The PDK used here is ASAP7 with modified .lib files: the timing, capacitance and power values were changed, while the .lef, .gds and wire RC files are unchanged. All results below are for the modified .lib, and differ from what the original PDK gives.

## src/rtl/count_capture_unit.sv

```systemverilog
// Input-capture stage: synchronises an async event line, timestamps the selected
// edge with the upstream count, and holds the result in a one-entry valid/ready register.
module count_capture_unit #(
  parameter int WIDTH       = 15,
  parameter int SYNC_STAGES = 2
) (
  input  logic             clk,
  input  logic             reset,
  input  logic [WIDTH-1:0] count_in,
  input  logic             event_in,
  input  logic [1:0]       edge_sel,
  input  logic             clear,
  input  logic             cap_ready,
  output logic             cap_valid,
  output logic [WIDTH-1:0] cap_value,
  output logic [WIDTH-1:0] cap_period,
  output logic             period_valid,
  output logic             overrun,
  output logic [7:0]       event_count
);

  localparam logic [0:0] EMPTY = 1'b0;
  localparam logic [0:0] FULL  = 1'b1;

  logic [SYNC_STAGES-1:0] sync_q;
  logic                   prev;
  logic                   s;
  logic                   rise;
  logic                   fall;
  logic                   q;
  logic [0:0]             state;
  logic [WIDTH-1:0]       last_ref;
  logic                   seen;
  logic                   accept;

  // NOTE: every flop below uses non-blocking assignment so all registers
  // update from pre-edge values, regardless of statement order.
  always_ff @(posedge clk or negedge reset) begin
    if (!reset) begin
      sync_q <= '0;
      prev   <= 1'b0;
    end else begin
      sync_q <= {sync_q[SYNC_STAGES-2:0], event_in};
      prev   <= s;
    end
  end

  assign s    = sync_q[SYNC_STAGES-1];
  assign rise = s & ~prev;
  assign fall = ~s & prev;

  // NOTE: q gets a default before the case so no path leaves it unassigned,
  // which would otherwise infer a latch.
  always_comb begin
    q = 1'b0;
    case (edge_sel)
      2'b00:   q = rise;
      2'b01:   q = fall;
      2'b10:   q = rise | fall;
      default: q = 1'b0;
    endcase
  end

  // A new capture is accepted when the register is empty or is being popped this cycle.
  assign accept    = (state == EMPTY) || cap_ready;
  assign cap_valid = (state == FULL);

  always_ff @(posedge clk or negedge reset) begin
    if (!reset) begin
      state        <= EMPTY;
      cap_value    <= '0;
      cap_period   <= '0;
      period_valid <= 1'b0;
      overrun      <= 1'b0;
      event_count  <= '0;
      last_ref     <= '0;
      seen         <= 1'b0;
    end else if (clear) begin
      state       <= EMPTY;
      overrun     <= 1'b0;
      seen        <= 1'b0;
      event_count <= '0;
    end else if (q) begin
      last_ref <= count_in;
      seen     <= 1'b1;
      if (accept) begin
        state        <= FULL;
        cap_value    <= count_in;
        cap_period   <= count_in - last_ref;
        period_valid <= seen;
        if (event_count != 8'hFF) event_count <= event_count + 8'd1;
      end else begin
        overrun <= 1'b1;
      end
    end else if (state == FULL && cap_ready) begin
      state <= EMPTY;
    end
  end

endmodule

```

## config.mk

```make
export PLATFORM = asap7
export DESIGN_NAME = count_capture_unit
export DESIGN_NICKNAME = d
export VERILOG_FILES = /design/src/rtl/count_capture_unit.sv
export SDC_FILE = /design/constraint.sdc
export NUM_CORES = 1
export LEC_CHECK = 0
export BC_NLDM_LIB_FILES = /design/modified/asap7sc7p5t_AO_RVT_FF_nldm_211120.lib /design/modified/asap7sc7p5t_INVBUF_RVT_FF_nldm_220122.lib /design/modified/asap7sc7p5t_OA_RVT_FF_nldm_211120.lib /design/modified/asap7sc7p5t_SIMPLE_RVT_FF_nldm_211120.lib /design/modified/asap7sc7p5t_SEQ_RVT_FF_nldm_220123.lib
export BUFFER_PORTS_ARGS = -buffer_cell BUFx2_ASAP7_75t_R
export CORE_MARGIN = 3
export CORE_UTILIZATION = 64
export CORNER = BC
export CTS_BUF_LIST = BUFx2_ASAP7_75t_R BUFx4_ASAP7_75t_R BUFx8_ASAP7_75t_R
export DETAILED_ROUTE_END_ITERATION = 7
export PLACE_DENSITY = 0.9
export SYNTH_ARGS = -nofsm -noshare
export SYNTH_HDL_FRONTEND = slang
export SYNTH_SLANG_ARGS = --single-unit
```

## constraint.sdc

```tcl
# times in ps, capacitances in fF
create_clock -name clk -period 540 [get_ports clk]
set_input_delay 81 -clock clk [delete_from_list [all_inputs] [get_ports clk]]
set_output_delay 81 -clock clk [all_outputs]
set_load 10 [all_outputs]
```

## asap7_excerpts/config.mk

```make
# Some lines of asap7/config.mk
# A value set with ?= is a default, which the design's own settings replace.
export DONT_USE_CELLS          = *x1p*_ASAP7* *xp*_ASAP7*
export DONT_USE_CELLS          += SDF* ICG*
export IO_PLACER_H             ?= M4
export IO_PLACER_V             ?= M5
export PLACE_DENSITY ?= 0.60
export MIN_ROUTING_LAYER       ?= M2
export MIN_CLK_ROUTING_LAYER   ?= M4
export MAX_ROUTING_LAYER       ?= M7
```

## asap7_excerpts/tech.lef

```lef
# Some lines of asap7/lef/asap7_tech_1x_201209.lef
LAYER M2
  TYPE ROUTING ;
  DIRECTION HORIZONTAL ;
  WIDTH 0.018 ;
  PITCH 0.045 0.036 ;
END M2
LAYER M3
  TYPE ROUTING ;
  DIRECTION VERTICAL ;
  PITCH 0.036 ;
  WIDTH 0.018 ;
END M3
LAYER M4
  TYPE ROUTING ;
  DIRECTION HORIZONTAL ;
  PITCH 0.048 ;
  WIDTH 0.024 ;
END M4
LAYER M5
  TYPE ROUTING ;
  DIRECTION VERTICAL ;
  PITCH 0.048 ;
  WIDTH 0.024 ;
END M5
LAYER M6
  TYPE ROUTING ;
  DIRECTION HORIZONTAL ;
  PITCH 0.064 ;
  WIDTH 0.032 ;
END M6
LAYER M7
  TYPE ROUTING ;
  DIRECTION VERTICAL ;
  PITCH 0.064 ;
  WIDTH 0.032 ;
  TYPE ROUTING ;
  DIRECTION VERTICAL ;
END M7
# Some lines of asap7/lef/asap7sc7p5t_28_R_1x_220121a.lef
SITE asap7sc7p5t
  CLASS CORE ;
  SIZE 0.054 BY 0.270 ;
END asap7sc7p5t
```

## asap7_excerpts/setRC.tcl

```tcl
# Some lines of asap7/setRC.tcl
# Resistance in kohm and capacitance in fF, per um of wire. Final timing uses extracted values instead.
set_layer_rc -layer M2 -resistance 4.62311E-02 -capacitance 1.84542E-01
set_layer_rc -layer M3 -resistance 3.63251E-02 -capacitance 1.53955E-01
set_layer_rc -layer M4 -resistance 2.03083E-02 -capacitance 1.89434E-01
set_layer_rc -layer M5 -resistance 1.93005E-02 -capacitance 1.71593E-01
set_layer_rc -layer M6 -resistance 1.18619E-02 -capacitance 1.76146E-01
set_layer_rc -layer M7 -resistance 1.25311E-02 -capacitance 1.47030E-01
set_wire_rc -signal -resistance 3.23151E-02 -capacitance 1.73323E-01
set_wire_rc -clock -resistance 5.13971E-02 -capacitance 1.44549E-01
```

## asap7_excerpts/modified/cells.lib

```liberty
/* modified .lib (not the original values) */
/* Excerpt of the modified library that the flow read. It holds, for a selection of cell families,
   the type with the most instances after synthesis (run 1). Some cells of the worst setup path
   after layout (run 1) are included. Some of that path's arcs have their delay table, with only the
   index points near the path's slews and loads. Where several tables fit an arc's edges, the
   slowest sets its delay; tables that set no delay on this path are left out. Further tables are
   examples, with their first few index points only. All files have the units and conditions of the
   first. Other cells, attributes and tables are omitted. */
/* /design/modified/asap7sc7p5t_AO_RVT_FF_nldm_211120.lib (modified) */
library (asap7sc7p5t_AO_RVT_FF_nldm_211120) {
  delay_model : table_lookup;
  capacitive_load_unit (1,ff);
  leakage_power_unit : "1pW";
  time_unit : "1ps";
  voltage_unit : "1V";
  input_threshold_pct_fall : 50;
  input_threshold_pct_rise : 50;
  nom_voltage : 0.77;
  output_threshold_pct_fall : 50;
  output_threshold_pct_rise : 50;
  slew_lower_threshold_pct_fall : 10;
  slew_lower_threshold_pct_rise : 10;
  slew_upper_threshold_pct_fall : 90;
  slew_upper_threshold_pct_rise : 90;
  lu_table_template (delay_template_7x7_x1) {
    variable_1 : input_net_transition;
    variable_2 : total_output_net_capacitance;
  }
  cell (AO21x1_ASAP7_75t_R) {
    area : 0.08748;
    leakage_power () {
      value : 152.548;
    }
    pin (Y) {
      direction : output;
      function : "(A1 * A2) + (B)";
      timing () {
        related_pin : "A1";
        timing_sense : positive_unate;
        timing_type : combinational;
        cell_rise (delay_template_7x7_x1) {
          index_1 ("5, 10, 20");
          index_2 ("0.72, 1.44, 2.88");
          values ( \
            "17.7199, 20.9889, 26.844", \
            "18.9816, 22.2559, 28.1033", \
            "21.0707, 24.4048, 30.3144" \
          );
        }
      }
    }
    pin (A1) {
      direction : input;
      capacitance : 0.657208;
      rise_capacitance : 0.657208;
      fall_capacitance : 0.648293;
    }
    pin (A2) {
      direction : input;
      capacitance : 0.672223;
      rise_capacitance : 0.672223;
      fall_capacitance : 0.672041;
    }
    pin (B) {
      direction : input;
      capacitance : 0.672531;
      rise_capacitance : 0.664427;
      fall_capacitance : 0.672531;
    }
  }
}
/* /design/modified/asap7sc7p5t_INVBUF_RVT_FF_nldm_220122.lib (modified) */
library (asap7sc7p5t_INVBUF_RVT_FF_nldm_211120) {
  lu_table_template (delay_template_7x7_x1) {
    variable_1 : input_net_transition;
    variable_2 : total_output_net_capacitance;
  }
  cell (BUFx2_ASAP7_75t_R) {
    area : 0.0729;
    pin (Y) {
      direction : output;
      function : "A";
      timing () {
        related_pin : "A";
        timing_sense : positive_unate;
        timing_type : combinational;
        cell_rise (delay_template_7x7_x1) {
          index_1 ("5, 10");
          index_2 ("1.44, 2.88, 5.76");
          values ( \
            "13.4747, 15.9031, 20.2092", \
            "15.0938, 17.516, 21.8248" \
          );
        }
      }
    }
    pin (A) {
      direction : input;
      capacitance : 0.577042;
      rise_capacitance : 0.577042;
      fall_capacitance : 0.576706;
    }
  }
  cell (BUFx3_ASAP7_75t_R) {
    area : 0.08748;
    leakage_power () {
      value : 189.174;
    }
    pin (Y) {
      direction : output;
      function : "A";
      timing () {
        related_pin : "A";
        timing_sense : positive_unate;
        timing_type : combinational;
        cell_fall (delay_template_7x7_x1) {
          index_1 ("5, 10, 20");
          index_2 ("23.04, 46.08, 92.16");
          values ( \
            "31.8948, 50.6864, 88.1709", \
            "33.5999, 52.4, 89.8788", \
            "36.8456, 55.6258, 93.1198" \
          );
        }
      }
    }
    pin (A) {
      direction : input;
      capacitance : 0.693513;
      rise_capacitance : 0.693366;
      fall_capacitance : 0.693513;
    }
  }
  cell (INVx1_ASAP7_75t_R) {
    area : 0.04374;
    leakage_power () {
      value : 43.0534;
    }
    pin (Y) {
      direction : output;
      function : "!A";
      timing () {
        related_pin : "A";
        timing_sense : negative_unate;
        timing_type : combinational;
        cell_rise (delay_template_7x7_x1) {
          index_1 ("5, 10, 20");
          index_2 ("0.72, 1.44, 2.88");
          values ( \
            "6.69248, 9.2372, 14.2202", \
            "8.59699, 11.4041, 16.3647", \
            "11.2922, 15.021, 20.8966" \
          );
        }
      }
    }
    pin (A) {
      direction : input;
      capacitance : 0.64953;
      rise_capacitance : 0.649494;
      fall_capacitance : 0.64953;
    }
  }
}
/* /design/modified/asap7sc7p5t_OA_RVT_FF_nldm_211120.lib (modified) */
library (asap7sc7p5t_OA_RVT_FF_nldm_211120) {
  lu_table_template (delay_template_7x7_x1) {
    variable_1 : input_net_transition;
    variable_2 : total_output_net_capacitance;
  }
  power_lut_template (power_template_7x7_x1) {
    variable_1 : input_transition_time;
    variable_2 : total_output_net_capacitance;
  }
  cell (OA21x2_ASAP7_75t_R) {
    area : 0.10206;
    leakage_power () {
      value : 242.706;
    }
    pin (Y) {
      direction : output;
      function : "(A1 * B) + (A2 * B)";
      internal_power () {
        related_pin : "B";
        when : "(!A1 * A2)";
        rise_power (power_template_7x7_x1) {
          index_1 ("5, 10");
          index_2 ("1.44, 2.88, 5.76");
          values ( \
            "0.276375, 0.289165, 0.303418", \
            "0.268865, 0.280806, 0.295816" \
          );
        }
      }
    }
    pin (A1) {
      direction : input;
      capacitance : 0.612173;
      rise_capacitance : 0.604019;
      fall_capacitance : 0.612173;
    }
    pin (A2) {
      direction : input;
      capacitance : 0.642005;
      rise_capacitance : 0.642005;
      fall_capacitance : 0.641937;
    }
    pin (B) {
      direction : input;
      capacitance : 0.629958;
      rise_capacitance : 0.629958;
      fall_capacitance : 0.622959;
    }
  }
  cell (OAI21x1_ASAP7_75t_R) {
    area : 0.11664;
    pin (Y) {
      direction : output;
      function : "(!A1 * !A2) + (!B)";
      timing () {
        related_pin : "A1";
        timing_sense : negative_unate;
        timing_type : combinational;
        cell_fall (delay_template_7x7_x1) {
          index_1 ("10, 20, 40");
          index_2 ("0.72, 1.44");
          values ( \
            "7.16091, 9.02364", \
            "8.32115, 10.4381", \
            "9.86712, 12.5547" \
          );
        }
      }
    }
    pin (A1) {
      direction : input;
      capacitance : 1.22682;
      rise_capacitance : 1.22682;
      fall_capacitance : 1.21267;
    }
    pin (A2) {
      direction : input;
      capacitance : 1.06813;
      rise_capacitance : 1.06683;
      fall_capacitance : 1.06813;
    }
    pin (B) {
      direction : input;
      capacitance : 1.3651;
      rise_capacitance : 1.36449;
      fall_capacitance : 1.3651;
    }
  }
}
/* /design/modified/asap7sc7p5t_SIMPLE_RVT_FF_nldm_211120.lib (modified) */
library (asap7sc7p5t_SIMPLE_RVT_FF_nldm_250407) {
  lu_table_template (delay_template_7x7) {
    variable_1 : input_net_transition;
    variable_2 : total_output_net_capacitance;
  }
  power_lut_template (power_template_7x7) {
    variable_1 : input_transition_time;
    variable_2 : total_output_net_capacitance;
  }
  cell (AND2x2_ASAP7_75t_R) {
    area : 0.08748;
    cell_leakage_power : 180.951;
    leakage_power () {
      value : 180.951;
    }
    pin (Y) {
      direction : output;
      function : "(A * B)";
      internal_power () {
        related_pin : "B";
        rise_power (power_template_7x7) {
          index_1 ("5, 10");
          index_2 ("1.44, 2.88, 5.76");
          values ( \
            "0.87776, 0.907072, 0.935285", \
            "0.864488, 0.890109, 0.921176" \
          );
        }
      }
    }
    pin (A) {
      direction : input;
      capacitance : 0.531595;
      rise_capacitance : 0.531595;
      fall_capacitance : 0.520982;
    }
    pin (B) {
      direction : input;
      capacitance : 0.54239;
      rise_capacitance : 0.541571;
      fall_capacitance : 0.54239;
    }
  }
  cell (AND3x1_ASAP7_75t_R) {
    area : 0.08748;
    pin (Y) {
      direction : output;
      function : "(A * B * C)";
      timing () {
        related_pin : "C";
        timing_sense : positive_unate;
        timing_type : combinational;
        cell_rise (delay_template_7x7) {
          index_1 ("10, 20");
          index_2 ("2.88, 5.76");
          values ( \
            "37.2883, 49.2757", \
            "39.1173, 51.1269" \
          );
        }
      }
    }
    pin (A) {
      direction : input;
      capacitance : 0.614123;
      rise_capacitance : 0.613277;
      fall_capacitance : 0.614123;
    }
    pin (B) {
      direction : input;
      capacitance : 0.5757;
      rise_capacitance : 0.5757;
      fall_capacitance : 0.565199;
    }
    pin (C) {
      direction : input;
      capacitance : 0.606692;
      rise_capacitance : 0.606692;
      fall_capacitance : 0.595469;
    }
  }
  cell (MAJx2_ASAP7_75t_R) {
    area : 0.13122;
    cell_leakage_power : 344.196;
    leakage_power () {
      value : 344.196;
    }
    pin (Y) {
      direction : output;
      function : "(A * B) + (A * C) + (B * C)";
      timing () {
        related_pin : "A";
        timing_sense : positive_unate;
        timing_type : combinational;
        cell_rise (delay_template_7x7) {
          index_1 ("5, 10, 20");
          index_2 ("1.44, 2.88, 5.76");
          values ( \
            "26.9607, 31.1319, 38.2676", \
            "29.3039, 33.4687, 40.587", \
            "33.9391, 38.0915, 45.1932" \
          );
        }
      }
    }
    pin (A) {
      direction : input;
      capacitance : 0.693093;
      rise_capacitance : 0.693093;
      fall_capacitance : 0.692772;
    }
    pin (B) {
      direction : input;
      capacitance : 1.31323;
      rise_capacitance : 1.30163;
      fall_capacitance : 1.31323;
    }
    pin (C) {
      direction : input;
      capacitance : 1.13091;
      rise_capacitance : 1.12824;
      fall_capacitance : 1.13091;
    }
  }
  cell (NAND2x1_ASAP7_75t_R) {
    area : 0.08748;
    cell_leakage_power : 106.613;
    leakage_power () {
      value : 106.613;
    }
    pin (Y) {
      direction : output;
      function : "(!A) + (!B)";
      timing () {
        related_pin : "B";
        timing_sense : negative_unate;
        timing_type : combinational;
        cell_rise (delay_template_7x7) {
          index_1 ("80, 160");
          index_2 ("0.72, 1.44");
          values ( \
            "27.0094, 34.1424", \
            "38.262, 47.4392" \
          );
        }
      }
    }
    pin (A) {
      direction : input;
      capacitance : 0.906343;
      rise_capacitance : 0.906343;
      fall_capacitance : 0.87806;
    }
    pin (B) {
      direction : input;
      capacitance : 0.907662;
      rise_capacitance : 0.90631;
      fall_capacitance : 0.907662;
    }
  }
  cell (NOR2x1_ASAP7_75t_R) {
    area : 0.08748;
    cell_leakage_power : 90.8283;
    leakage_power () {
      value : 90.8283;
    }
    pin (Y) {
      direction : output;
      function : "(!A * !B)";
      timing () {
        related_pin : "A";
        timing_sense : negative_unate;
        timing_type : combinational;
        cell_rise (delay_template_7x7) {
          index_1 ("5, 10, 20");
          index_2 ("0.72, 1.44, 2.88");
          values ( \
            "7.41358, 9.47765, 13.5147", \
            "8.74522, 10.8752, 14.9324", \
            "10.4608, 13.0003, 17.5085" \
          );
        }
      }
    }
    pin (A) {
      direction : input;
      capacitance : 0.860658;
      rise_capacitance : 0.831673;
      fall_capacitance : 0.860658;
    }
    pin (B) {
      direction : input;
      capacitance : 0.87231;
      rise_capacitance : 0.87231;
      fall_capacitance : 0.870762;
    }
  }
  cell (OR2x2_ASAP7_75t_R) {
    area : 0.08748;
    cell_leakage_power : 181.558;
    leakage_power () {
      value : 181.558;
    }
    pin (Y) {
      direction : output;
      function : "(A) + (B)";
      timing () {
        related_pin : "A";
        timing_sense : positive_unate;
        timing_type : combinational;
        cell_fall (delay_template_7x7) {
          index_1 ("20, 40, 80, 160");
          index_2 ("23.04, 46.08");
          values ( \
            "66.9218, 104.777", \
            "72.2044, 110.041", \
            "79.9009, 117.796", \
            "90.9911, 128.997" \
          );
        }
      }
    }
    pin (A) {
      direction : input;
      capacitance : 0.505225;
      rise_capacitance : 0.49413;
      fall_capacitance : 0.505225;
    }
    pin (B) {
      direction : input;
      capacitance : 0.503397;
      rise_capacitance : 0.503397;
      fall_capacitance : 0.502894;
    }
  }
  cell (TIEHIx1_ASAP7_75t_R) {
    area : 0.04374;
    cell_leakage_power : 1.6605;
    leakage_power () {
      value : 1.6605;
    }
    pin (H) {
      direction : output;
      function : "1";
    }
  }
  cell (XNOR2x2_ASAP7_75t_R) {
    area : 0.16038;
    cell_leakage_power : 395.174;
    leakage_power () {
      value : 395.174;
    }
    pin (Y) {
      direction : output;
      function : "(A * B) + (!A * !B)";
    }
    pin (A) {
      direction : input;
      capacitance : 1.19046;
      rise_capacitance : 1.18341;
      fall_capacitance : 1.19046;
    }
    pin (B) {
      direction : input;
      capacitance : 1.11577;
      rise_capacitance : 1.11577;
      fall_capacitance : 1.01004;
    }
  }
  cell (XOR2x1_ASAP7_75t_R) {
    area : 0.17496;
    pin (Y) {
      direction : output;
      function : "(A * !B) + (!A * B)";
      timing () {
        related_pin : "B";
        timing_sense : positive_unate;
        timing_type : combinational;
        when : "!A";
        cell_rise (delay_template_7x7) {
          index_1 ("10, 20, 40");
          index_2 ("0.72, 1.44, 2.88");
          values ( \
            "19.5099, 22.0538, 26.9346", \
            "22.0477, 24.6898, 29.6766", \
            "25.8973, 28.5189, 33.4714" \
          );
        }
      }
    }
    pin (A) {
      direction : input;
      capacitance : 1.8705;
      rise_capacitance : 1.8705;
      fall_capacitance : 1.85647;
    }
    pin (B) {
      direction : input;
      capacitance : 1.86661;
      rise_capacitance : 1.86661;
      fall_capacitance : 1.79907;
    }
  }
}
/* /design/modified/asap7sc7p5t_SEQ_RVT_FF_nldm_220123.lib (modified) */
library (asap7sc7p5t_SEQ_RVT_FF_nldm_220123) {
  lu_table_template (delay_template_7x7) {
    variable_1 : input_net_transition;
    variable_2 : total_output_net_capacitance;
  }
  power_lut_template (passive_power_template_7x1) {
    variable_1 : input_transition_time;
  }
  cell (DFFASRHQNx1_ASAP7_75t_R) {
    area : 0.37908;
    leakage_power () {
      value : 352.741;
    }
    pin (QN) {
      direction : output;
      function : "IQN";
      timing () {
        related_pin : "CLK";
        timing_sense : non_unate;
        timing_type : rising_edge;
        cell_rise (delay_template_7x7) {
          index_1 ("5, 10");
          index_2 ("0.72, 1.44, 2.88");
          values ( \
            "35.8356, 39.2615, 44.9162", \
            "37.3052, 40.741, 46.3984" \
          );
        }
      }
    }
    pin (CLK) {
      direction : input;
      capacitance : 0.613845;
      rise_capacitance : 0.613845;
      fall_capacitance : 0.613609;
      internal_power () {
        when : "(!D * !RESETN * !SETN * !QN)";
        rise_power (passive_power_template_7x1) {
          index_1 ("5, 10, 20");
          values ( \
            "0.61548, 0.606574, 0.597948" \
          );
        }
      }
    }
    pin (D) {
      direction : input;
      capacitance : 0.760583;
      rise_capacitance : 0.760583;
      fall_capacitance : 0.757023;
    }
    pin (RESETN) {
      direction : input;
      capacitance : 0.979549;
      rise_capacitance : 0.979549;
      fall_capacitance : 0.97637;
    }
    pin (SETN) {
      direction : input;
      capacitance : 1.42064;
      rise_capacitance : 1.41777;
      fall_capacitance : 1.42064;
    }
    ff (IQN,IQNN) {
      clear : "!SETN";
      clocked_on : "CLK";
      next_state : "!D";
      preset : "!RESETN";
    }
  }
}
```

The following results are with the modified .lib, not the original.
# The excerpt's cells in the synthesized netlist (run 1)
[synth_cell_usage] lib_cell="DFFASRHQNx1" n=60 area_um2=22.745
[synth_cell_usage] lib_cell="INVx1" n=49 area_um2=2.143
[synth_cell_usage] lib_cell="AND2x2" n=34 area_um2=2.974
[synth_cell_usage] lib_cell="OA21x2" n=31 area_um2=3.164
[synth_cell_usage] lib_cell="NAND2x1" n=29 area_um2=2.537
[synth_cell_usage] lib_cell="AO21x1" n=21 area_um2=1.837
[synth_cell_usage] lib_cell="XNOR2x2" n=17 area_um2=2.726
[synth_cell_usage] lib_cell="OR2x2" n=11 area_um2=0.962
[synth_cell_usage] lib_cell="NOR2x1" n=9 area_um2=0.787
[synth_cell_usage] lib_cell="BUFx3" n=8 area_um2=0.700
[synth_cell_usage] lib_cell="BUFx2" n=7 area_um2=0.510
[synth_cell_usage] lib_cell="AND3x1" n=6 area_um2=0.525
[synth_cell_usage] lib_cell="XOR2x1" n=5 area_um2=0.875
[synth_cell_usage] lib_cell="MAJx2" n=2 area_um2=0.262
[synth_cell_usage] lib_cell="OAI21x1" n=2 area_um2=0.233
[synth_cell_usage] lib_cell="TIEHIx1" n=1 area_um2=0.044
[synth_cell_usage] lib_cell="types not in the excerpt (26)" n=71 area_um2=9.696
[synth_cell_usage] lib_cell="all cells" n=363 area_um2=52.721

# Worst setup path after layout (run 1), arc by arc
# Extracted parasitics: loads include the wires, and delays are computed at the effective capacitance, not at the whole load.
[layout_path_start] kind="input port to flip-flop" port_arrival_ps=81.0
[layout_path_arcs] lib_cell="BUFx2" arc="A to Y" edges="rise to rise" input_wire_delay_ps=0.1 input_slew_ps=0.2 output_load_fF=2.63 arc_delay_ps=13.8
[layout_path_arcs] lib_cell="XOR2x1" arc="B to Y" edges="rise to rise" input_wire_delay_ps=0.2 input_slew_ps=11.6 output_load_fF=0.78 arc_delay_ps=20.1
[layout_path_arcs] lib_cell="AND3x1" arc="C to Y" edges="rise to rise" input_wire_delay_ps=0.1 input_slew_ps=14.5 output_load_fF=2.93 arc_delay_ps=38.2
[layout_path_arcs] lib_cell="OAI21x1" arc="A1 to Y" edges="rise to fall" input_wire_delay_ps=0.2 input_slew_ps=33.1 output_load_fF=0.79 arc_delay_ps=9.6
[layout_path_arcs] lib_cell="BUFx3" arc="A to Y" edges="fall to fall" input_wire_delay_ps=0.1 input_slew_ps=17.5 output_load_fF=30.51 arc_delay_ps=35.1
[layout_path_arcs] lib_cell="OR2x2" arc="A to Y" edges="fall to fall" input_wire_delay_ps=2.5 input_slew_ps=64.5 output_load_fF=30.93 arc_delay_ps=86.8
[layout_path_arcs] lib_cell="NAND2x1" arc="B to Y" edges="fall to rise" input_wire_delay_ps=6.1 input_slew_ps=124.1 output_load_fF=0.64 arc_delay_ps=32.3
[layout_path_arcs] lib_cell="OA31x2" arc="B1 to Y" edges="rise to rise" input_wire_delay_ps=0.0 input_slew_ps=35.1 output_load_fF=0.87 arc_delay_ps=28.1
[layout_capture] arrival_ps=354.4 required_time_ps=575.3 setup_slack_ps=220.9

The following results are with the modified .lib, not the original.
==> results.json, run 1 <==
{
  "power.switching_w": 0.000319,
  "cts-root-to-sink-buffers": 2,
  "maxSlewHeadroom": 0.550,
  "crit-reg2reg-capture": "cap_period[12]$_DFFE_PN0P_",
  "largest_cells_by_area_after_synthesis": "DFFASRHQNx1 43%, OA21x2 6.0%, AND2x2 5.6%",
  "finalHoldWorstSlack_ps": 29.0,
  "routed_via_count_divided_by_cell_count": 6.50,
  "yosys.cell_types.count": 42,
  "total_setup_violations_reported_at_the_end_of_the_flow": 0,
  "comb_power_share": 0.445,
  "timing.critical_path.slowest_cell_delay_ps": 87,
  "pwr-share-clk": 0.125,
  "finalHoldViolCount": 0,
  "cts_inserted_buffers": 9,
  "cp-end-kind": "register",
  "hold_path_end": "sync_q[0]$_DFF_PN0_",
  "port_buffers": 62,
  "worst_pin_slew_ps": 144,
  "finalMaxSlewViolations": 0,
  "die_height_microns": 15.1,
  "p_leak_nw": 62.0,
  "multi_input_comb_area_sq_um": 26.3,
  "cp_slowest_cell": "OR2x2",
  "die-area_sq_um": 227,
  "p_int_w": 0.000602,
  "final_routed_drc_violation_total": 0,
  "initial_core_util": 0.677,
  "primary_ff_master_synth": "DFFASRHQNx1",
  "regToRegSetupSlack_ps": 229,
  "num-nets-final": 503,
  "achievable-frequency_ghz": 3.13,
  "timing_worst_setup_path_type": "in -> reg",
  "tritoncts_num_sinks": 60,
  "p_total_w": 0.000921,
  "gp_congestion": 0.529,
  "synth.yosys.warnings": 1,
  "yosys.area.top_type_share": 0.431,
  "critical_path.cell_chain": "BUFx2 > XOR2x1 > AND3x1 > OAI21x1 > BUFx3 > OR2x2 > NAND2x1 > OA31x2",
  "avgSynthCellArea_sq_um": 0.145,
  "drv_cap": 0,
  "die_w_microns": 15.1,
  "hold-path-cell-count": 1,
  "syn2layout_area_growth_pct": 16.8,
  "synth.ff_latch_count": 60,
  "hold_bufs_at_cts": 0,
  "clkSlewWorstSetupHoldPaths_ps": 28,
  "finalWorstPathRequiredPeriod_ps": 319,
  "stdcell_area_sq_um": 61.6,
  "ios": 63,
  "power_per_cell_area_nw_per_um2": 15000,
  "outcome": "finished, final reports clean",
  "ys_async_sr_fraction": 1.00,
  "global_route_wire_length_before_repair_mm": 1.66,
  "first_pass_iters": 4,
  "cp_max_fo": 34,
  "synth.largest_area_cell": "DFFASRHQNx1",
  "vias": 3570,
  "seqPwrFrac": 0.430,
  "r2r-start": "sync_q[1]$_DFF_PN0_",
  "post-cts-setup-buffer-count": 0,
  "global_route_total_overflow": 0,
  "grt_start_max_net_pins": 35,
  "cp.arrival_ps": 354,
  "vias_in_the_first_global_route": 3254,
  "setup_tns_ps": 0,
  "cts_tree": "done",
  "hp-class": "in -> reg",
  "drt_first_iter_violations": 92,
  "clock_skew_ps": 4.32,
  "crit_path_start_kind": "primary input",
  "synth.yosys.seq_area_share": 0.431,
  "crit_required_ps": 575,
  "finalWirelength_mm": 1.05,
  "post_drt_wl_per_cell_microns": 1.91,
  "cts_root_buffer": "BUFx2",
  "ctsResizeCount": 0,
  "post_route_cells_drive_above_1_share": 0.423,
  "antenna_cells": 0,
  "synthesis.instances": 363,
  "power.share.switching": 0.347,
  "post-dp-hpwl_microns": 836,
  "final.fill_count": 387,
  "clock_latency_ps": 49,
  "irDropWorstVdd_mv": 5.03,
  "synth.cell_area_sq_um": 52.7,
  "placement.cell_area_sq_um": 60.4,
  "grt_util_all_layers": 0.0565,
  "final_min_period_over_clock_period": 0.591,
  "reg2reg_depth": 7,
  "route.antenna.remaining_nets": 0,
  "htreeDepth": 3,
  "hold_path_startpoint": "event_in",
  "core_area_sq_um": 77.9,
  "row_count": 32,
  "grt_setup_unrepaired": "false",
  "register_area_sq_um": 22.7
}
## cell families (layout without fill, tap and decap cells)
group / Yosys count / count (layout) / synth area share
and+or+nand+nor: 110 / 110 / 0.194
adders and majority gates: 3 / 3 / 0.00885
other: 1 / 60 / 0.000830
xor gates and xnor gates: 35 / 35 / 0.109
AOI/OAI and AO/OA: 88 / 88 / 0.188
buffers and inverters: 66 / 129 / 0.0686
DFF: 60 / 60 / 0.431
## worst max-delay path by stage
stage / from / to / slack [ps]
global route: sync_q[1]$_DFF_PN0_ / cap_period[12]$_DFFE_PN0P_ / 213
global placement: edge_sel[0] / cap_period[12]$_DFFE_PN0P_ / 175
floorplan: count_in[1] / cap_period[8]$_DFFE_PN0P_ / 230
CTS: edge_sel[0] / cap_period[12]$_DFFE_PN0P_ / 223
detailed placement: edge_sel[0] / cap_period[12]$_DFFE_PN0P_ / 173
finish: edge_sel[0] / cap_period[12]$_DFFE_PN0P_ / 221
## metrics by stage
| step | cells | setup slack (ps) | utilization |
|---|---|---|---|
| global route | 549 | 213 | 0.791 |
| finish | 549 | 221 | 0.791 |
| global placement | 533 | 175 | 0.775 |
| detailed placement | 533 | 173 | 0.775 |
| CTS | 549 | 223 | 0.791 |
| floorplan | 422 | 230 | - |
## area by class of cell
| class | count | area share |
|---|---|---|
| clock buffers | 10 | 0.0123 |
| well taps | 64 | 0.0303 |
| tie cells | 60 | 0.0426 |
| clock inverters | 6 | 0.00734 |
| flip-flops and latches | 60 | 0.369 |
| inverters | 49 | 0.0348 |
| repair buffers | 64 | 0.0762 |
| multi-input cells | 236 | 0.427 |
## cell usage after synthesis (3+ instances only)
library cell and count:
OR3x1 5, XOR2x1 5, BUFx2 7, AND3x1 6, AO22x1 3, OR2x2 11, OR4x1 4, XOR2x2 9
OA211x2 9, DFFASRHQNx1 60, XNOR2x1 4, NOR3x1 3, NOR2x1 9, XNOR2x2 17, INVx1 49, OA21x2 31
BUFx3 8, AO21x1 21, AND2x2 34, AOI21x1 4, NAND2x1 29, AO221x1 6, AND4x1 3
## state kept, by name (all words and copies together) (netlist names)
name	cells
cap_period	15
cap_value	15
last_ref	15
event_count	8
sync_q	2
cap_valid	1
overrun	1
period_valid	1
prev	1
seen	1
## cell usage in the layout (no fill, tap or decap), types with 3 or more instances in the layout
| master | synthesis | final |
|---|---|---|
| AND2x2 | 34 | 34 |
| AND3x1 | 6 | 6 |
| AND4x1 | 3 | 3 |
| AO21x1 | 21 | 21 |
| AO221x1 | 6 | 6 |
| AO22x1 | 3 | 3 |
| AOI21x1 | 4 | 4 |
| BUFx2 | 7 | 71 |
| DFFASRHQNx1 | 60 | 60 |
| INVx1 | 49 | 49 |
| NAND2x1 | 29 | 29 |
| NOR2x1 | 9 | 9 |
| NOR3x1 | 3 | 3 |
| OA211x2 | 9 | 9 |
| OA21x2 | 31 | 31 |
| OR2x2 | 11 | 11 |
| OR3x1 | 5 | 5 |
| OR4x1 | 4 | 4 |
| TIEHIx1 | 1 | 60 |
| XNOR2x1 | 4 | 4 |
| XNOR2x2 | 17 | 17 |
| XOR2x1 | 5 | 5 |
| XOR2x2 | 9 | 9 |
## power groups by stage
stage / clock, W / combinational, W / sequential (W)
3_5_place_dp: 0 / 0.000411 / 0.000405
3_3_place_gp: 0 / 0.000408 / 0.000404
2_1_floorplan: 0 / 0.000348 / 0.000398
5_1_grt: 0.000122 / 0.000423 / 0.000399
6_report: 0.000115 / 0.000409 / 0.000396
4_1_cts: 0.000115 / 0.000412 / 0.000396
## worst max-delay path: cells and delay by family
family	cells	cell delay, ps
AO/OA/AOI/OAI	2	38
buffers and inverters	2	49
XOR/XNOR	1	20
AND/OR/NAND/NOR	3	157
## per-layer routing
layer / up-vias / wire [microns] / GRT usage
M6: 0 / 0 / 0
M4: 44 / 126 / 0.0259
M7: - / 0 / 0
M1: 1345 / - / -
M5: 0 / 54 / 0.0233
M2: 1940 / 387 / 0.125
M3: 241 / 480 / 0.103
Power figures use the tool's default switching activity.
==> run 2: changes to the inputs <==
Settings changed: CORE_UTILIZATION 64 to 59, PLACE_DENSITY 0.9 to 0.85.
Clock period 540 ps to 300 ps, I/O delays scaled along.
The following results are with the modified .lib, not the original.
==> results.json, run 2 (synthesis results as in run 1) <==
{
  "finalWorstPathRequiredPeriod_ps": 292,
  "final_cell_mix": "73 x BUFx2, 60 x DFFASRHQNx1, 60 x TIEHIx1",
  "clkSlewWorstSetupHoldPaths_ps": 32,
  "post-dp-hpwl_microns": 823,
  "global_route_wire_length_before_repair_mm": 1.64,
  "syn2layout_area_growth_pct": 18.8,
  "antenna_cells": 0,
  "vias_in_the_first_global_route": 3357,
  "irDropWorstVdd_mv": 7.29,
  "vias": 3525,
  "initial_core_util": 0.611,
  "cts-root-to-sink-buffers": 2,
  "hp-class": "in -> reg",
  "timing_worst_setup_path_type": "reg -> reg",
  "achievable-frequency_ghz": 3.43,
  "grt_util_all_layers": 0.0530,
  "final_min_period_over_clock_period": 0.973,
  "port_buffers": 62,
  "first_pass_iters": 3,
  "num-nets-final": 511,
  "layout_commonest_cell": "BUFx2",
  "stdcell_area_sq_um": 62.6,
  "post_layout_nonfiller_instances": 561,
  "setup_tns_ps": 0,
  "outcome": "finished, final reports clean",
  "grt_start_max_net_pins": 33,
  "global_route_total_overflow": 0,
  "drv_cap": 0,
  "clock_latency_ps": 52,
  "final_routed_drc_violation_total": 0,
  "row_count": 34,
  "final.fill_count": 450,
  "crit_path_start_kind": "register",
  "route.antenna.remaining_nets": 0,
  "ctsResizeCount": 0,
  "worst_pin_slew_ps": 120,
  "crit_required_ps": 337,
  "post-cts-setup-buffer-count": 0,
  "die_height_microns": 15.5,
  "finalWirelength_mm": 1.05,
  "grt_setup_unrepaired": "false",
  "power_per_cell_area_nw_per_um2": 26800,
  "htreeDepth": 3,
  "biggestRegsByFlops": "cap_period: 15 flops, cap_value: 15 flops, last_ref: 15 flops",
  "die_w_microns": 15.5,
  "die-area_sq_um": 239,
  "cp_max_fo": 3,
  "total_setup_violations_reported_at_the_end_of_the_flow": 0,
  "tritoncts_num_sinks": 60,
  "placement.cell_area_sq_um": 61.1,
  "cts_inserted_buffers": 9,
  "gp_congestion": 0.525,
  "p_leak_nw": 63.3,
  "maxSlewHeadroom": 0.626,
  "dpl.cell_count": 543,
  "cts_root_buffer": "BUFx2",
  "ios": 63,
  "cp.arrival_ps": 329,
  "drt_first_iter_violations": 41,
  "clock_skew_ps": 5.18,
  "cp-end-kind": "register",
  "post_route_cells_drive_above_1_share": 0.432,
  "multi_input_comb_area_sq_um": 26.3,
  "register_area_sq_um": 22.7,
  "cts_tree": "done",
  "routed_via_count_divided_by_cell_count": 6.28,
  "post_drt_wl_per_cell_microns": 1.86,
  "finalHoldViolCount": 0,
  "core_area_sq_um": 86.3,
  "finalMaxSlewViolations": 0
}
## run 2: cell types whose count changed in the layout (fill, tap and decap cells not counted), sizes merged
cell	before	now
BUF	74	82
## run 2: layout make-up
class | count | share of cell area
Clock buffer | 10 | 0.0121
Inverter | 49 | 0.0342
Timing Repair Buffer | 72 | 0.0875
Clock inverter | 6 | 0.00908
Tie cell | 60 | 0.0419
Multi-Input combinational cell | 236 | 0.420
Tap cell | 68 | 0.0317
Sequential cell | 60 | 0.363
## run 2: where the power goes
group	switching, W	total, W	internal [W]
clock	0.000141	0.000225	0.0000842
combinational	0.000393	0.000746	0.000353
sequential	0.0000519	0.000710	0.000658
total	0.000585	0.00168	0.00110
## run 2: metal layers
metal / vias to the layer above / part of all wire / track usage / wire length [microns]
M1: 1363 / - / - / -
M2: 1914 / 0.35 / 0.107 / 368
M3: 202 / 0.48 / 0.103 / 500
M4: 46 / 0.13 / 0.0294 / 131
M5: 0 / 0.044 / 0.0190 / 46
M6: 0 / 0 / 0 / 0
M7: - / 0 / 0 / 0
## run 2: final timing paths
check | slack, ps | startpoint | end | cells after the start
setup / recovery | 8 | last_ref[1]$_DFFE_PN0P_ | cap_period[8]$_DFFE_PN0P_ | 8
hold / removal | 8 | clear | event_count[3]$_DFFE_PN0P_ | 2
setup reg to reg | 8 | last_ref[1]$_DFFE_PN0P_ | cap_period[8]$_DFFE_PN0P_ | 8
hold reg to reg | 32 | sync_q[0]$_DFF_PN0_ | sync_q[1]$_DFF_PN0_ | 1
max in group asynchronous | 213 | reset | period_valid$_DFFE_PN0P_ | 2
min in group asynchronous | 10 | reset | prev$_DFF_PN0_ | 1
## run 2: worst max-delay path, stage by stage, from the launching register on
cell	delay (ps)
DFFASRHQNx1	46
INVx1	18
FAx1	32
AO21x1	35
AO221x1	37
AND2x4	28
AO221x1	32
XOR2x2	35
OA21x2	17
## run 2: repair_timing
action,in CTS,in global routing
hold endpoints to repair,1,1
setup endpoints to repair,0,2
hold buffers,1,1
## run 2: through the flow
stage	hold slack (ps)	setup slack (ps)	power, W	util
after detailed placement	32.9	0.294	0.00148	0.709
after floorplan	28.6	11.2	0.00134	-
after global placement	32.5	1.81	0.00147	0.709
final	7.70	8.10	0.00168	0.726
after CTS	2.26	2.65	0.00169	0.725
after global routing	3.85	0.367	0.00172	0.726
==> run 3: changes to the inputs <==
Settings changed: ABC_AREA set to 1, CORE_UTILIZATION 59 to 60.
The following results are with the modified .lib, not the original.
==> results.json, run 3 <==
{
  "yosys.cell_types.count": 31,
  "vias": 3808,
  "gr-usage-m3": 0.110,
  "power.switching_w": 0.000690,
  "die-area_sq_um": 250,
  "hp-class": "in -> reg",
  "post_route_cells_drive_above_1_share": 0.251,
  "r2r-start": "sync_q[1]$_DFF_PN0_",
  "setup_tns_ps": 0,
  "comb_power_share": 0.475,
  "clock_skew_ps": 5.18,
  "clock_latency_ps": 51,
  "crit_start": "sync_q[1]$_DFF_PN0_",
  "synth.yosys.warnings": 1,
  "synth_most_common_cell": "NOR2x1",
  "p_total_w": 0.00178,
  "cts-root-to-sink-buffers": 2,
  "outcome": "finished, final reports clean",
  "synth.top_cells.by_count": "108 x NOR2x1, 94 x INVx1, 60 x DFFASRHQNx1",
  "final_min_period_over_clock_period": 0.856,
  "ios": 63,
  "yosys.area.top_type_share": 0.394,
  "layout_commonest_cell": "NOR2x1",
  "crit_required_ps": 336,
  "seqPwrFrac": 0.398,
  "final_cell_mix": "108 x NOR2x1, 94 x INVx1, 72 x BUFx2",
  "crit_path_start_kind": "register",
  "global_route_wire_length_before_repair_mm": 1.74,
  "die_height_microns": 15.8,
  "finalHoldViolCount": 0,
  "synth.yosys.seq_area_share": 0.394,
  "routed_via_count_divided_by_cell_count": 5.81,
  "ctsResizeCount": 0,
  "finalWorstSetupSlack_ps": 43.1,
  "tritoncts_num_sinks": 60,
  "total_setup_violations_reported_at_the_end_of_the_flow": 0,
  "post-dp-hpwl_microns": 903,
  "initial_core_util": 0.625,
  "primary_ff_master_synth": "DFFASRHQNx1",
  "largest_cells_by_area_after_synthesis": "DFFASRHQNx1 39%, NOR2x1 16%, INVx1 7.1%",
  "drv_cap": 0,
  "cts_root_buffer": "BUFx2",
  "gp_congestion": 0.555,
  "cts_tree": "done",
  "clkSlewWorstSetupHoldPaths_ps": 30,
  "htreeDepth": 3,
  "grt.m2_usage": 0.103,
  "cts_inserted_buffers": 9,
  "setup_slack_placement_ps": 38.8,
  "grt_util_all_layers": 0.0538,
  "antenna_cells": 0,
  "synth.ff_latch_count": 60,
  "avgSynthCellArea_sq_um": 0.127,
  "ys_async_sr_fraction": 1.00,
  "groute.layer.m4.usage": 0.0263,
  "finalWorstPathRequiredPeriod_ps": 257,
  "cp.arrival_ps": 293,
  "grt_start_max_net_pins": 32,
  "irDropWorstVdd_mv": 7.22,
  "pwr-share-clk": 0.126,
  "finalWirelength_mm": 1.08,
  "synth.cell_area_sq_um": 57.7,
  "final_routed_drc_violation_total": 0,
  "synth.largest_area_cell": "DFFASRHQNx1",
  "hold_bufs_at_cts": 1,
  "core_area_sq_um": 92.4,
  "global_route_total_overflow": 0,
  "power.share.switching": 0.387,
  "vias_in_the_first_global_route": 3707,
  "grt.busiest_layer": "M3",
  "power_per_cell_area_nw_per_um2": 26300,
  "num-nets-final": 603,
  "timing_worst_setup_path_type": "reg -> reg",
  "die_w_microns": 15.8,
  "first_pass_iters": 4,
  "port_buffers": 62,
  "finalMaxSlewViolations": 0,
  "post_drt_wl_per_cell_microns": 1.65,
  "worst_pin_slew_ps": 126,
  "hold_path_startpoint": "event_in",
  "synthesis.instances": 453,
  "achievable-frequency_ghz": 3.89,
  "maxSlewHeadroom": 0.606,
  "grt_setup_unrepaired": "false",
  "p_leak_nw": 57.9,
  "row_count": 35,
  "syn2layout_area_growth_pct": 17.6,
  "post-cts-setup-buffer-count": 0,
  "biggestRegsByFlops": "cap_period: 15 flops, cap_value: 15 flops, last_ref: 15 flops",
  "drt_first_iter_violations": 102,
  "p_int_w": 0.00109,
  "cp_max_fo": 22,
  "route.antenna.remaining_nets": 0,
  "cp-end-kind": "register"
}
## run 3: cell families after synthesis
logic type,Yosys count,share of synthesized area
other,1,0.000758
buffers and inverters,118,0.104
adder cells (fa/ha/maj),1,0.00354
AND/OR/NAND/NOR,163,0.278
flip-flops,60,0.394
XOR/XNOR,18,0.0513
AO/OA/AOI/OAI,92,0.168
## run 3: metal layers
metal	routed length, microns	vias to the layer above
M1	-	1538
M2	375	2040
M3	523	175
M4	116	55
M5	65	0
M6	0	0
M7	0	-
## run 3: path summary, 6_finish.rpt
path,to,slack [ps],cells past startpoint
worst max-delay path,cap_value[14]$_DFFE_PN0P_,43,5
worst min-delay path,sync_q[0]$_DFF_PN0_,5,2
worst max register to register,cap_value[14]$_DFFE_PN0P_,43,5
worst min register to register,sync_q[1]$_DFF_PN0_,33,1
max in group asynchronous,last_ref[3]$_DFFE_PN0P_,207,2
min in group asynchronous,prev$_DFF_PN0_,16,1
## run 3: cell type report
type	instances	area (sq um)
fill	499	24.5
timing repair buffer	66	4.97
sequential	60	22.7
multi-input combinational	274	28.9
clock inverter	6	0.787
clock buffer	10	0.758
tap	70	2.04
tie	60	2.62
inverter	109	5.03
## run 3: through the flow
| step | area, sq um | utilization | hold WS [ps] | std cells |
|---|---|---|---|---|
| after floorplan | 60.3 | - | 28.6 | 512 |
| after global placement | 66.2 | 0.717 | 33.1 | 638 |
| after detailed placement | 66.2 | 0.717 | 33.5 | 638 |
| after CTS | 67.9 | 0.735 | 3.14 | 655 |
| after global routing | 67.9 | 0.735 | 1.74 | 655 |
| final | 67.9 | 0.735 | 4.71 | 655 |
## run 3: critical path, cell delays in order, from the launching register on
cell and delay, ps:
DFFASRHQNx1 57, AND3x1 29, OAI21x1 28, NOR2x2 37
INVx4 43, AO22x2 42
## run 3: power groups by stage
stage                     clock (W)  sequential (W)  combinational (W)
after CTS                  0.000227        0.000711           0.000858
after floorplan                   0        0.000720           0.000718
after detailed placement          0        0.000726           0.000854
after global routing       0.000236        0.000716           0.000885
final                      0.000226        0.000711           0.000848
after global placement            0        0.000725           0.000848
